[src/rtl/frac_bit_strobe_pkg.sv]
// Shared types and constants for the fractional bit-rate strobe generator.
//   state_t    : IDLE / RUN controller state
//   MIN_DIV    : smallest integer period the counter supports
//   DEF_CNT_W  : default width of the integer divisor / period down-counter
//   DEF_FRAC_W : default width of the fractional numerator / denominator
package frac_bit_strobe_pkg;

  typedef enum logic {
    IDLE = 1'b0,
    RUN  = 1'b1
  } state_t;

  localparam int MIN_DIV    = 2;
  localparam int DEF_CNT_W  = 8;
  localparam int DEF_FRAC_W = 4;

endpackage

[src/rtl/frac_phase_accum.sv]
// Combinational period-load computation for frac_bit_strobe.
// Given the current phase accumulator and the divisor settings it returns the
// length of the next bit period, the accumulator value to store with it, and
// the configuration-error flag.
// Ports:
//   acc          in  FRAC_W   current phase accumulator
//   div_int      in  CNT_W    integer part of the period
//   div_num      in  FRAC_W   fractional numerator
//   div_den      in  FRAC_W   fractional denominator
//   per          out CNT_W+1  period P for the next bit (2 .. 2^CNT_W)
//   acc_next     out FRAC_W   accumulator value that goes with P
//   cfg_err_next out 1        divisor settings are out of range
module frac_phase_accum
  import frac_bit_strobe_pkg::*;
#(
  parameter int CNT_W  = DEF_CNT_W,
  parameter int FRAC_W = DEF_FRAC_W
) (
  input  logic [FRAC_W-1:0] acc,
  input  logic [CNT_W-1:0]  div_int,
  input  logic [FRAC_W-1:0] div_num,
  input  logic [FRAC_W-1:0] div_den,
  output logic [CNT_W:0]    per,
  output logic [FRAC_W-1:0] acc_next,
  output logic              cfg_err_next
);

  logic [CNT_W:0]  ie;
  logic [FRAC_W:0] sum;
  logic [FRAC_W:0] sum_wrap;
  logic            int_low;
  logic            frac_ok;

  always_comb begin
    int_low  = (div_int < CNT_W'(MIN_DIV));
    // One bit wider than div_int so ie+1 reaches 2^CNT_W without wrapping.
    ie       = int_low ? (CNT_W+1)'(MIN_DIV) : {1'b0, div_int};
    frac_ok  = (div_den != '0) && (div_num < div_den);
    sum      = {1'b0, acc} + {1'b0, div_num};
    sum_wrap = sum - {1'b0, div_den};

    per      = ie;
    acc_next = acc;
    if (frac_ok) begin
      if (sum >= {1'b0, div_den}) begin
        per      = ie + (CNT_W+1)'(1);
        acc_next = sum_wrap[FRAC_W-1:0];
      end else begin
        acc_next = sum[FRAC_W-1:0];
      end
    end

    cfg_err_next = ((div_den != '0) && (div_num >= div_den)) || int_low;
  end

endmodule

[src/rtl/frac_bit_strobe.sv]
// Fractional bit-rate strobe generator.
// Emits a one-cycle strobe on the last clock of every bit period, where the
// period averages div_int + div_num/div_den clocks, plus a mid-bit strobe.
// A resync pulse restarts the current bit period (RX edge alignment).
// Optional build macro FRAC_BIT_STROBE_BITCNT_EN adds a bit-in-byte counter
// (bit_idx) and a byte_tick output.
// Ports:
//   clk        in  1       system clock
//   rst        in  1       asynchronous active-high reset
//   enable     in  1       run request; low returns to IDLE
//   clear      in  1       synchronous return to IDLE with accumulator zeroed
//   resync     in  1       restart the current bit period
//   div_int    in  CNT_W   integer part of the period
//   div_num    in  FRAC_W  fractional numerator
//   div_den    in  FRAC_W  fractional denominator
//   strobe     out 1       last clock of each bit period
//   mid_strobe out 1       mid-bit sample point
//   running    out 1       controller is in RUN
//   cfg_err    out 1       registered divisor-range error
//   state_dbg  out state_t controller state, for observation
//   bit_idx    out 3       (macro only) bit position within the byte
//   byte_tick  out 1       (macro only) strobe of the 8th bit
//
// Handshake: there is no valid/ready pair; strobe and mid_strobe are single
// cycle pulses decoded from registers only, so they never depend
// combinationally on any input.
module frac_bit_strobe
  import frac_bit_strobe_pkg::*;
#(
  parameter int CNT_W  = DEF_CNT_W,
  parameter int FRAC_W = DEF_FRAC_W
) (
  input  logic              clk,
  input  logic              rst,
  input  logic              enable,
  input  logic              clear,
  input  logic              resync,
  input  logic [CNT_W-1:0]  div_int,
  input  logic [FRAC_W-1:0] div_num,
  input  logic [FRAC_W-1:0] div_den,
  output logic              strobe,
  output logic              mid_strobe,
  output logic              running,
  output logic              cfg_err,
  output state_t            state_dbg
`ifdef FRAC_BIT_STROBE_BITCNT_EN
  ,
  output logic [2:0]        bit_idx,
  output logic              byte_tick
`endif
);

  state_t            state_q, state_d;
  logic [CNT_W-1:0]  cnt_q, cnt_d;
  logic [CNT_W:0]    per_q, per_d;
  logic [FRAC_W-1:0] acc_q, acc_d;
  logic              cfg_err_q;

  logic [CNT_W:0]    ld_per;
  logic [CNT_W:0]    ld_per_m1;
  logic [CNT_W:0]    per_q_m1;
  logic [FRAC_W-1:0] ld_acc;
  logic              cfg_err_next;

  frac_phase_accum #(
    .CNT_W  (CNT_W),
    .FRAC_W (FRAC_W)
  ) u_phase (
    .acc          (acc_q),
    .div_int      (div_int),
    .div_num      (div_num),
    .div_den      (div_den),
    .per          (ld_per),
    .acc_next     (ld_acc),
    .cfg_err_next (cfg_err_next)
  );

  // Periods never exceed 2^CNT_W, so P-1 always fits in the counter.
  assign ld_per_m1 = ld_per - (CNT_W+1)'(1);
  assign per_q_m1  = per_q - (CNT_W+1)'(1);

  always_comb begin
    state_d = state_q;
    cnt_d   = cnt_q;
    per_d   = per_q;
    acc_d   = acc_q;
    case (state_q)
      IDLE: begin
        cnt_d = '0;
        if (clear) begin
          acc_d = '0;
        end else if (enable) begin
          state_d = RUN;
          per_d   = ld_per;
          cnt_d   = ld_per_m1[CNT_W-1:0];
          acc_d   = ld_acc;
        end
      end
      RUN: begin
        if (clear || !enable) begin
          state_d = IDLE;
          cnt_d   = '0;
          if (clear) acc_d = '0;
        end else if (resync) begin
          // Restart with the period already in force; a coincident
          // boundary load is skipped so the accumulator does not advance.
          cnt_d = per_q_m1[CNT_W-1:0];
        end else if (cnt_q == '0) begin
          per_d = ld_per;
          cnt_d = ld_per_m1[CNT_W-1:0];
          acc_d = ld_acc;
        end else begin
          cnt_d = cnt_q - CNT_W'(1);
        end
      end
      default: begin
        state_d = IDLE;
        cnt_d   = '0;
      end
    endcase
  end

  always_ff @(posedge clk or posedge rst) begin
    if (rst) begin
      state_q   <= IDLE;
      cnt_q     <= '0;
      per_q     <= '0;
      acc_q     <= '0;
      cfg_err_q <= 1'b0;
    end else begin
      state_q   <= state_d;
      cnt_q     <= cnt_d;
      per_q     <= per_d;
      acc_q     <= acc_d;
      cfg_err_q <= cfg_err_next;
    end
  end

  assign running    = (state_q == RUN);
  assign strobe     = running && (cnt_q == '0);
  assign mid_strobe = running && ({1'b0, cnt_q} == (per_q >> 1));
  assign cfg_err    = cfg_err_q;
  assign state_dbg  = state_q;

`ifdef FRAC_BIT_STROBE_BITCNT_EN
  logic [2:0] bit_idx_q;

  always_ff @(posedge clk or posedge rst) begin
    if (rst) begin
      bit_idx_q <= 3'd0;
    end else if (state_d != RUN) begin
      bit_idx_q <= 3'd0;
    end else if (strobe) begin
      bit_idx_q <= bit_idx_q + 3'd1;
    end
  end

  assign bit_idx   = bit_idx_q;
  assign byte_tick = strobe && (bit_idx_q == 3'd7);
`endif

endmodule
[config.mk]
export PLATFORM = ihp-sg13g2
export DESIGN_NAME = frac_bit_strobe
export DESIGN_NICKNAME = d
export VERILOG_FILES = /design/src/rtl/frac_bit_strobe_pkg.sv /design/src/rtl/frac_phase_accum.sv /design/src/rtl/frac_bit_strobe.sv
export SDC_FILE = /design/constraint.sdc
export NUM_CORES = 1
export LEC_CHECK = 0
export ABC_CLOCK_PERIOD_IN_PS = 2400
export BUFFER_PORTS_ARGS = -buffer_cell sg13g2_buf_2
export CAP_MARGIN = 20
export CORE_ASPECT_RATIO = 1.2
export CORE_MARGIN = 18
export CORE_UTILIZATION = 29
export CTS_BUF_LIST = sg13g2_buf_8
export DETAILED_ROUTE_END_ITERATION = 10
export PLACE_DENSITY = 0.57
export SYNTH_ARGS = -nofsm -noshare
export SYNTH_HDL_FRONTEND = slang
export SYNTH_HIERARCHICAL = 1
export SYNTH_SLANG_ARGS = --single-unit
[constraint.sdc]
create_clock -name clk -period 2.4 [get_ports clk]
set_input_delay 0.48 -clock clk [delete_from_list [all_inputs] [get_ports clk]]
set_output_delay 0.48 -clock clk [all_outputs]
set_load 0.01 [all_outputs]
==> impl_metrics.json, run 1 <==
{
  "status": "finished clean",
  "place.detailed.hpwl_um": 6650,
  "ys_top_cells_by_area": "sg13g2_dfrbpq_1 28%, sg13g2_xnor2_1 7.5%, sg13g2_xor2_1 7.5%",
  "layout_setup_ws_ns": 0.195,
  "drt-wirelength-per-cell_um": 22.4,
  "synth_largest_area_cell": "sg13g2_dfrbpq_1",
  "period_minus_slack_ns": 2.21,
  "post-route-util": 0.332,
  "netlist_instances": 295,
  "timing.final.max_slew_violations": 0,
  "synth_warnings": 4,
  "port-buffer-count": 25,
  "synth.net_count": 316,
  "setup-violations-final": 0,
  "drive_gt1_frac": 0.123,
  "route.metal3.wl_um": 3320,
  "p_total_w": 0.00124,
  "yosys.cell_types.count": 35,
  "clock.fmax_mhz": 453,
  "std_cell_rows": 34,
  "hp-start": "running",
  "crit_arrival_ns": 2.22,
  "clk_transition_reported_paths_ns": 0.03,
  "power.density_nw_per_um2": 271,
  "worst-path-max-fanout": 8,
  "detail_route.wirelength_um": 7980,
  "hold_path_depth": 2,
  "grt_start_max_net_pins": 9,
  "worst_hold_path_type": "register to register",
  "floorplan.core_area_um2": 13800,
  "initial_utilization": 0.293,
  "critical_path_class": "primary input to register",
  "num-nets-final": 379,
  "die_x_um": 144,
  "synth_ff_type": "sg13g2_dfrbpq_1",
  "syn_area_um2": 4050,
  "grt_first_pass_wirelength_um": 12900,
  "synth_seq_cells": 23,
  "post-place-ws_ns": -0.0371,
  "num_antenna_cells": 0,
  "setup.worst_path.end_class": "register",
  "clock_tree.buffer_depth": 2,
  "timing.critical_path.required_ns": 2.41,
  "clock_tree.htree_level_count": 2,
  "antenna_found_initial": 0,
  "grtUsageTotal": 0.0465,
  "tritoncts.num_buffers": 5,
  "final_hold_viol_count": 0,
  "maximum_capacitance_violations": 0,
  "setup-tns-final_ns": 0,
  "layoutNonFillerInstCount": 357,
  "worst_supply_voltage_drop_on_vdd_mv": 1.56,
  "area.growth.synth_to_final_pct": 13.2,
  "number_of_drc_markers_in_iteration_0": 161,
  "tapcell.inserted": 0,
  "worstMarginPinSlew_ns": 0.289,
  "vias": 2274,
  "dieArea_um2": 23800,
  "cts_resized": 0,
  "rsz0062_at_grt": "no",
  "metal4WireLength_um": 379,
  "clock_latency_ns": 0.14,
  "worstReg2RegStart": "acc_q[0]",
  "drv_fanout": 0,
  "place.detailed.instances": 347,
  "drc": 0,
  "synth.yosys.seq_area_share": 0.278,
  "clock_sink_count": 23,
  "gp_congestion": 0.469,
  "grt-ovfl-total": 0,
  "syn_avg_cell_area_um2": 13.7,
  "grt_pass1_vias": 2206,
  "power.leakage_nw": 592,
  "first_pass_iters": 4,
  "ports": 26,
  "source_of_the_critical_timing_path": "div_num[0]",
  "routedLengthmetal2_um": 4280,
  "final.period_utilization": 0.919,
  "dieHeight_um": 165,
  "postRouteAntennaNets": 0,
  "via_per_inst": 6.37,
  "synthDominantCellAreaShare": 0.278,
  "number_of_cells_on_the_worst_reg_to_reg_path": 14,
  "worst_setup_path_start_kind": "primary input",
  "clock-skew-final_ns": 0.000930,
  "tritoncts": "built",
  "post_cts.repair.setup_buffers": 0,
  "slew_headroom": 0.885,
  "cts_root_buffer": "sg13g2_buf_8",
  "hold_buffers": 0
}
flip-flops by register name, indices dropped and copies added (netlist names):
register and count:
per_q 9, cfg_err 1, running 1, cnt_q 8, acc_q 4
path summary, 6_finish.rpt:
check                      endpoint  slack, ns
max                        cnt_q[7]       0.19
min                        cnt_q[4]       0.35
max reg2reg                cnt_q[7]       0.31
min reg2reg                cnt_q[4]       0.35
max in group asynchronous  per_q[1]       1.31
min in group asynchronous  cnt_q[1]       0.64
cell usage in the layout (no fill, tap or decap), types with 11 or more instances in the layout:
master and n:
sg13g2_nor2_1 15, sg13g2_o21ai_1 21, sg13g2_mux2_1 11, sg13g2_buf_1 39
sg13g2_a21oi_1 20, sg13g2_nand2_1 22, sg13g2_nand3_1 17, sg13g2_dfrbpq_1 23
sg13g2_nor3_1 15, sg13g2_nand2b_1 14, sg13g2_inv_1 14, sg13g2_buf_2 26
sg13g2_nand4_1 16, sg13g2_xnor2_1 21, sg13g2_xor2_1 21
worst max-delay path, stage by stage:
cell and delay (ns):
sg13g2_buf_2 0.09, sg13g2_buf_1 0.08, sg13g2_a21o_1 0.12, sg13g2_o21ai_1 0.07, sg13g2_xor2_1 0.16, sg13g2_a21o_2 0.13, sg13g2_buf_1 0.13, sg13g2_nand3_1 0.10
sg13g2_a21oi_1 0.11, sg13g2_xnor2_1 0.11, sg13g2_or4_1 0.20, sg13g2_nor4_1 0.15, sg13g2_xor2_1 0.14, sg13g2_a21oi_1 0.07, sg13g2_o21ai_1 0.05
routing by layer:
metal | GRT usage | share of wire | vias up
Metal1 | - | - | 1190
Metal3 | 0.0695 | 0.42 | 58
Metal2 | 0.121 | 0.54 | 1026
Metal4 | 0.00137 | 0.047 | 0
Metal5 | 0 | 0 | -
synthesized netlist by cell type (all sizes together), types with 7 or more instances:
cell type and instances:
buf 10, xnor2 21, nand2 23, nor4 7, xor2 21, nor3 15, nor2 15, a21oi 25
a21o 7, nand2b 14, nand3 17, nand4 16, mux2 13, inv 13, o21ai 21, dfrbpq 23
final cells by class:
class | count | area [um2]
clock buffer | 5 | 118
clock inverter | 1 | 5.44
fill | 955 | 9230
inverter | 13 | 70.8
multi-input combinational | 249 | 2730
sequential | 23 | 1130
timing repair buffer | 66 | 533
report_power, final:
group / switching (W) / internal (W) / total, W
combinational: 0.000189 / 0.000178 / 0.000367
clock: 0.0000930 / 0.000155 / 0.000248
sequential: 0.0000464 / 0.000582 / 0.000628
total: 0.000328 / 0.000915 / 0.00124
cell families (layout without fill, tap and decap cells):
group | Yosys count | in the layout | synth area share
flops | 23 | 23 | 0.278
simple gates | 134 | 134 | 0.311
buf+inv | 23 | 85 | 0.0479
xor+xnor | 42 | 42 | 0.150
mux | 13 | 13 | 0.0591
compound gates | 60 | 60 | 0.154
metrics by stage:
| step | hold slack [ns] | area (um2) |
|---|---|---|
| 2_1_floorplan | 0.274 | 4050 |
| 3_3_place_gp | 0.336 | 4420 |
| 3_5_place_dp | 0.343 | 4420 |
| 4_1_cts | 0.350 | 4550 |
| 5_1_grt | 0.362 | 4580 |
| 6_report | 0.350 | 4580 |
No activity file was read; power rests on OpenSTA's default activity.
==> run 2: changes to the inputs <==
--- a/config.mk
+++ b/config.mk
@@ -9,7 +9,7 @@
 export BUFFER_PORTS_ARGS = -buffer_cell sg13g2_buf_2
 export CAP_MARGIN = 20
 export CORE_ASPECT_RATIO = 1.2
-export CORE_MARGIN = 18
+export CORE_MARGIN = 20
 export CORE_UTILIZATION = 29
 export CTS_BUF_LIST = sg13g2_buf_8
 export DETAILED_ROUTE_END_ITERATION = 10
==> run 2 against run 1 <==
- via count fell by 2.9%
- global-route usage is 0.098 points lower
- count of clock-buffer cells in the layout did not move
- critical path depth down 1
- utilization up 0.79 points
- combinational power about the same
- worst setup slack got worse by 0.026 ns
- register-to-register slack got worse by 0.06 ns
- fmax is 1.2% lower
- wire length rose by 3.0%
- non-clock buffer count is 4 lower
- highest routed layer unchanged
==> impl_metrics.json, run 2 (same netlist as run 1, synthesis figures left out) <==
{
  "status": "finished clean",
  "setup.worst_path.end_class": "register",
  "power.leakage_nw": 565,
  "clock_tree.htree_level_count": 2,
  "period_minus_slack_ns": 2.23,
  "std_cell_rows": 33,
  "grt_start_max_net_pins": 9,
  "mostFrequentLayoutCell": "sg13g2_buf_1",
  "grtUsageTotal": 0.0455,
  "grt-ovfl-total": 0,
  "dieArea_um2": 25100,
  "register_area_um2": 1130,
  "clock_tree.buffer_depth": 2,
  "post_place_instance_area_um2": 4390,
  "antenna_found_initial": 0,
  "floorplan.core_area_um2": 13400,
  "postRouteAntennaNets": 0,
  "worst-path-max-fanout": 5,
  "hold_buffers": 0,
  "setup-violations-final": 0,
  "via_per_inst": 6.26,
  "clock_latency_ns": 0.14,
  "layoutNonFillerInstCount": 353,
  "first_pass_iters": 4,
  "die_x_um": 148,
  "gp_congestion": 0.486,
  "tapcell.inserted": 0,
  "ports": 26,
  "clk_transition_reported_paths_ns": 0.03,
  "clock.fmax_mhz": 448,
  "post-route-util": 0.340,
  "num_antenna_cells": 0,
  "fillerInstances": 921,
  "multi_input_area_um2": 2730,
  "final_hold_viol_count": 0,
  "slew_headroom": 0.877,
  "dieHeight_um": 169,
  "port-buffer-count": 25,
  "worst_setup_path_start_kind": "primary input",
  "grt_pass1_vias": 2244,
  "number_of_drc_markers_in_iteration_0": 121,
  "clock-skew-final_ns": 0.000698,
  "worst_supply_voltage_drop_on_vdd_mv": 2.64,
  "area.growth.synth_to_final_pct": 12.4,
  "drt-wirelength-per-cell_um": 23.3,
  "initial_utilization": 0.302,
  "rsz0062_at_grt": "yes",
  "worst_hold_path_type": "register to register",
  "place.detailed.instances": 343,
  "largest-register": "per_q",
  "detail_route.wirelength_um": 8220,
  "maximum_capacitance_violations": 0,
  "crit_arrival_ns": 2.25,
  "layout_common_cells": "36 x sg13g2_buf_1, 25 x sg13g2_buf_2, 22 x sg13g2_nand2_1, 22 x sg13g2_dfrbpq_1",
  "worstMarginPinSlew_ns": 0.308,
  "num-nets-final": 375,
  "clock_sink_count": 23,
  "largest_registers": "per_q: 9 flops, cnt_q: 8 flops, acc_q: 4 flops",
  "vias": 2209,
  "final.period_utilization": 0.930,
  "largest_register_ffs": 9,
  "timing.final.max_slew_violations": 0,
  "place.detailed.hpwl_um": 6880,
  "tritoncts.num_buffers": 5,
  "drive_gt1_frac": 0.125,
  "critical_path_class": "primary input to register",
  "tritoncts": "built",
  "drc": 0,
  "timing.critical_path.required_ns": 2.41,
  "finish.instance_area_um2": 4560,
  "power.density_nw_per_um2": 273,
  "cts_root_buffer": "sg13g2_buf_8",
  "drv_fanout": 0,
  "grt_first_pass_wirelength_um": 13200
}
run 2: critical path, cell delays in order:
cell	delay, ns
sg13g2_buf_2	0.09
sg13g2_xor2_1	0.13
sg13g2_a21oi_1	0.05
sg13g2_a221oi_1	0.22
sg13g2_a21o_2	0.18
sg13g2_buf_1	0.12
sg13g2_nand3_1	0.10
sg13g2_a21oi_1	0.11
sg13g2_xnor2_1	0.11
sg13g2_or4_1	0.23
sg13g2_nor4_1	0.15
sg13g2_xor2_1	0.15
sg13g2_a21oi_1	0.08
sg13g2_o21ai_1	0.05
run 2: path summary, 6_finish.rpt:
kind | slack, ns | startpoint | cells past startpoint | to
max | 0.17 | div_num[1] | 14 | cnt_q[7]
min | 0.35 | acc_q[0] | 2 | acc_q[0]
max reg2reg | 0.25 | acc_q[0] | 14 | cnt_q[7]
min reg2reg | 0.35 | acc_q[0] | 2 | acc_q[0]
max in group asynchronous | 1.29 | rst | 4 | per_q[3]
min in group asynchronous | 0.65 | rst | 2 | cnt_q[1]
run 2: cell type report:
class | instances | share of cell area
inverter | 13 | 0.0155
sequential | 23 | 0.248
timing repair buffer | 62 | 0.110
clock buffer | 5 | 0.0259
multi-input combinational | 249 | 0.599
clock inverter | 1 | 0.00119
run 2: metrics by stage:
step	total power (W)	setup slack (ns)	hold slack [ns]	setup TNS, ns
finish	0.00125	0.168	0.346	0
detailed placement	0.000995	-0.0407	0.339	-0.0549
floorplan	0.000896	0.152	0.274	0
global route	0.00131	-0.0220	0.370	-0.0420
global placement	0.000991	-0.00435	0.340	-0.00435
CTS	0.00125	0.110	0.348	0
run 2: per-layer routing:
layer / track usage / routed length [um]
Metal4: 0 / 199
Metal2: 0.122 / 4700
Metal5: 0 / 0
Metal3: 0.0666 / 3320
run 2: where the power goes:
group	internal (W)	switching, W
registers	0.000582	0.0000477
clock network	0.000155	0.0000944
logic	0.000177	0.000189
total	0.000914	0.000331
run 2: what timing repair did:
action	4_1_cts	5_1_grt
endpoints found under the setup margin	0	4
setup buffers	0	4
resized for setup	0	1
==> run 3: changes to the inputs <==
--- a/config.mk
+++ b/config.mk
@@ -10,10 +10,11 @@
 export CAP_MARGIN = 20
 export CORE_ASPECT_RATIO = 1.2
 export CORE_MARGIN = 20
-export CORE_UTILIZATION = 29
+export CORE_UTILIZATION = 44
 export CTS_BUF_LIST = sg13g2_buf_8
 export DETAILED_ROUTE_END_ITERATION = 10
-export PLACE_DENSITY = 0.57
+export PLACE_DENSITY = 0.76
+export SETUP_SLACK_MARGIN = 0.4
 export SYNTH_ARGS = -nofsm -noshare
 export SYNTH_HDL_FRONTEND = slang
 export SYNTH_HIERARCHICAL = 1
==> run 3 against run 2 <==
- die area is 26% lower
- worst setup slack worse by 0.069 ns
- clock skew is 0.00083 ns higher
- first-iteration DRC count is 90% higher
- combinational power is 18% higher
- count of clock-buffer cells in the layout stayed put
- fmax is 3.0% lower
- wire length is 3.6% higher
- via count is 11% higher
- critical path depth is 8 higher
==> impl_metrics.json, run 3 (same netlist as run 1, synthesis figures left out) <==
{
  "status": "finished clean",
  "std_cell_rows": 27,
  "internal-power_w": 0.000959,
  "tapcell.inserted": 0,
  "clock_sink_count": 23,
  "drt-wirelength-per-cell_um": 22.0,
  "num-nets-final": 410,
  "grt_first_pass_wirelength_um": 13500,
  "drv_fanout": 0,
  "post_place_instance_area_um2": 4380,
  "route.metal3.wl_um": 3250,
  "metal4WireLength_um": 472,
  "number_of_cells_on_the_critical_path": 22,
  "clock_tree.htree_level_count": 2,
  "rsz0062_at_grt": "yes",
  "register_area_um2": 1130,
  "layout_common_cells": "57 x sg13g2_buf_1, 33 x sg13g2_buf_2, 23 x sg13g2_dfrbpq_1",
  "finish.instance_area_um2": 5010,
  "sequence_of_cells_on_the_critical_path": "buf_16 > xor2_1 > a21oi_1 > a221oi_1 > buf_1 > buf_1 > buf_1 > buf_1 > buf_1 > buf_1 > buf_1 > buf_1 > buf_1 > buf_2 > buf_1 > buf_2 > o21ai_1 > nand4_1 > nand4_1 > xor2_1 > nand2_1 > a21oi_1",
  "timing.final.max_slew_violations": 0,
  "clock_latency_ns": 0.14,
  "clock_power_share": 0.188,
  "worst_supply_voltage_drop_on_vdd_mv": 1.66,
  "maximum_capacitance_violations": 0,
  "source_of_the_critical_timing_path": "div_num[1]",
  "setup.worst_path.end_class": "register",
  "p_seq_frac": 0.481,
  "via_per_inst": 6.30,
  "clk_transition_reported_paths_ns": 0.03,
  "port-buffer-count": 25,
  "tritoncts.num_buffers": 5,
  "timing.critical_path.required_ns": 2.42,
  "clock_tree.buffer_depth": 2,
  "p_comb_frac": 0.331,
  "reg2reg_slack_ns": 0.21,
  "first_pass_iters": 4,
  "worstReg2RegStart": "acc_q[1]",
  "routed.top_layer": "Metal4",
  "worstReg2RegEnd": "acc_q[0]",
  "crit_arrival_ns": 2.32,
  "fillerInstances": 484,
  "critical-path-slowest-cell": "sg13g2_a221oi_1",
  "clock.fmax_mhz": 435,
  "number_of_cells_on_the_worst_reg_to_reg_path": 21,
  "power_switching_w": 0.000350,
  "postRouteAntennaNets": 0,
  "critical_path.n_buffers_inverters": 13,
  "detail_route.wirelength_um": 8520,
  "power_switching_share": 0.268,
  "worst_setup_path_endpoint": "acc_q[0]",
  "critical-path-top-cell-by-count": "sg13g2_buf_1",
  "gp_congestion": 0.476,
  "tritoncts": "built",
  "worstMarginPinSlew_ns": 0.323,
  "place.detailed.hpwl_um": 6390,
  "number_of_drc_markers_in_iteration_0": 230,
  "drive_gt1_frac": 0.170,
  "drc": 0,
  "ports": 26,
  "setup-violations-final": 0,
  "grt_start_max_net_pins": 9,
  "worst_hold_path_type": "register to register",
  "antenna_found_initial": 0,
  "worst-path-max-fanout": 4,
  "holdWs_ns": 0.347,
  "cts_root_buffer": "sg13g2_buf_8",
  "largest_registers": "per_q: 9 flops, cnt_q: 8 flops, acc_q: 4 flops",
  "power.leakage_nw": 276,
  "grt-ovfl-total": 0,
  "grt_pass1_vias": 2247,
  "p_total_w": 0.00131,
  "largest-register": "per_q",
  "max_stage_delay_ns": 0.25,
  "routedLengthmetal2_um": 4800,
  "power.density_nw_per_um2": 261,
  "final_hold_viol_count": 0,
  "largest_register_ffs": 9,
  "die_x_um": 128,
  "slew_headroom": 0.871,
  "period_minus_slack_ns": 2.30,
  "num_antenna_cells": 0,
  "dieHeight_um": 145,
  "cpLargestDelayFamily": "buffers and inverters",
  "mostFrequentLayoutCell": "sg13g2_buf_1",
  "multi_input_area_um2": 2780,
  "critical_path_class": "primary input to register",
  "floorplan.core_area_um2": 8920,
  "initial_utilization": 0.454,
  "grtUsageTotal": 0.0625,
  "final.period_utilization": 0.959,
  "worst_setup_path_start_kind": "primary input",
  "clock-skew-final_ns": 0.00153,
  "area.growth.synth_to_final_pct": 23.7,
  "dieArea_um2": 18500,
  "vias": 2445
}
[run 3: timing repair]
item,in CTS,in global routing
hold endpoints to repair,0,0
endpoints found under the setup margin,9,15
setup buffers,34,9
cloned,0,0
hold buffers,0,0
pin swaps,12,18
gates resized for setup,13,18
[run 3: layer usage]
metal   vias up  GRT usage
Metal4        0          0
Metal1     1258          -
Metal2     1101      0.177
Metal3       86     0.0828
Metal5        -          0
[run 3: worst register-to-register path: cells and delay by family (launching register included)]
family / cells / stage delay, ns
flip-flops: 1 / 0.24
AO/OA/AOI/OAI: 4 / 0.44
buffers and inverters: 12 / 0.87
XOR/XNOR: 2 / 0.29
AND/OR/NAND/NOR: 3 / 0.22
[run 3: power by group through the flow]
stage	Combinational (W)	Sequential, W	Clock [W]
final	0.000433	0.000630	0.000245
after floorplan	0.000277	0.000619	0
after global placement	0.000346	0.000633	0
after global routing	0.000470	0.000637	0.000263
after CTS	0.000395	0.000631	0.000249
after detailed placement	0.000354	0.000634	0
[run 3: through the flow]
stage,worst slack (ns),std cells,util,setup TNS (ns)
3_3_place_gp,0.0499,339,0.492,0
3_5_place_dp,-0.00451,339,0.492,-0.00451
2_1_floorplan,0.180,295,-,0
4_1_cts,0.236,379,0.545,0
5_1_grt,-0.0468,388,0.562,-0.103
6_report,0.0992,388,0.562,0
[run 3: how the worst min path moves through the flow]
| stage | start | end | cells after the start |
|---|---|---|---|
| floorplan | acc_q[3] | acc_q[3] | 2 |
| global placement | acc_q[2] | acc_q[2] | 2 |
| detailed placement | acc_q[2] | acc_q[2] | 2 |
| CTS | per_q[8] | per_q[8] | 1 |
| global route | per_q[8] | per_q[8] | 1 |
| finish | acc_q[2] | acc_q[2] | 2 |
[run 3: area by class of cell]
cell class	count	area share
clock buffer	5	0.0235
clock inverter	1	0.00109
inverter	13	0.0148
timing repair buffer	97	0.182
multi-input combinational	249	0.554
sequential	23	0.225
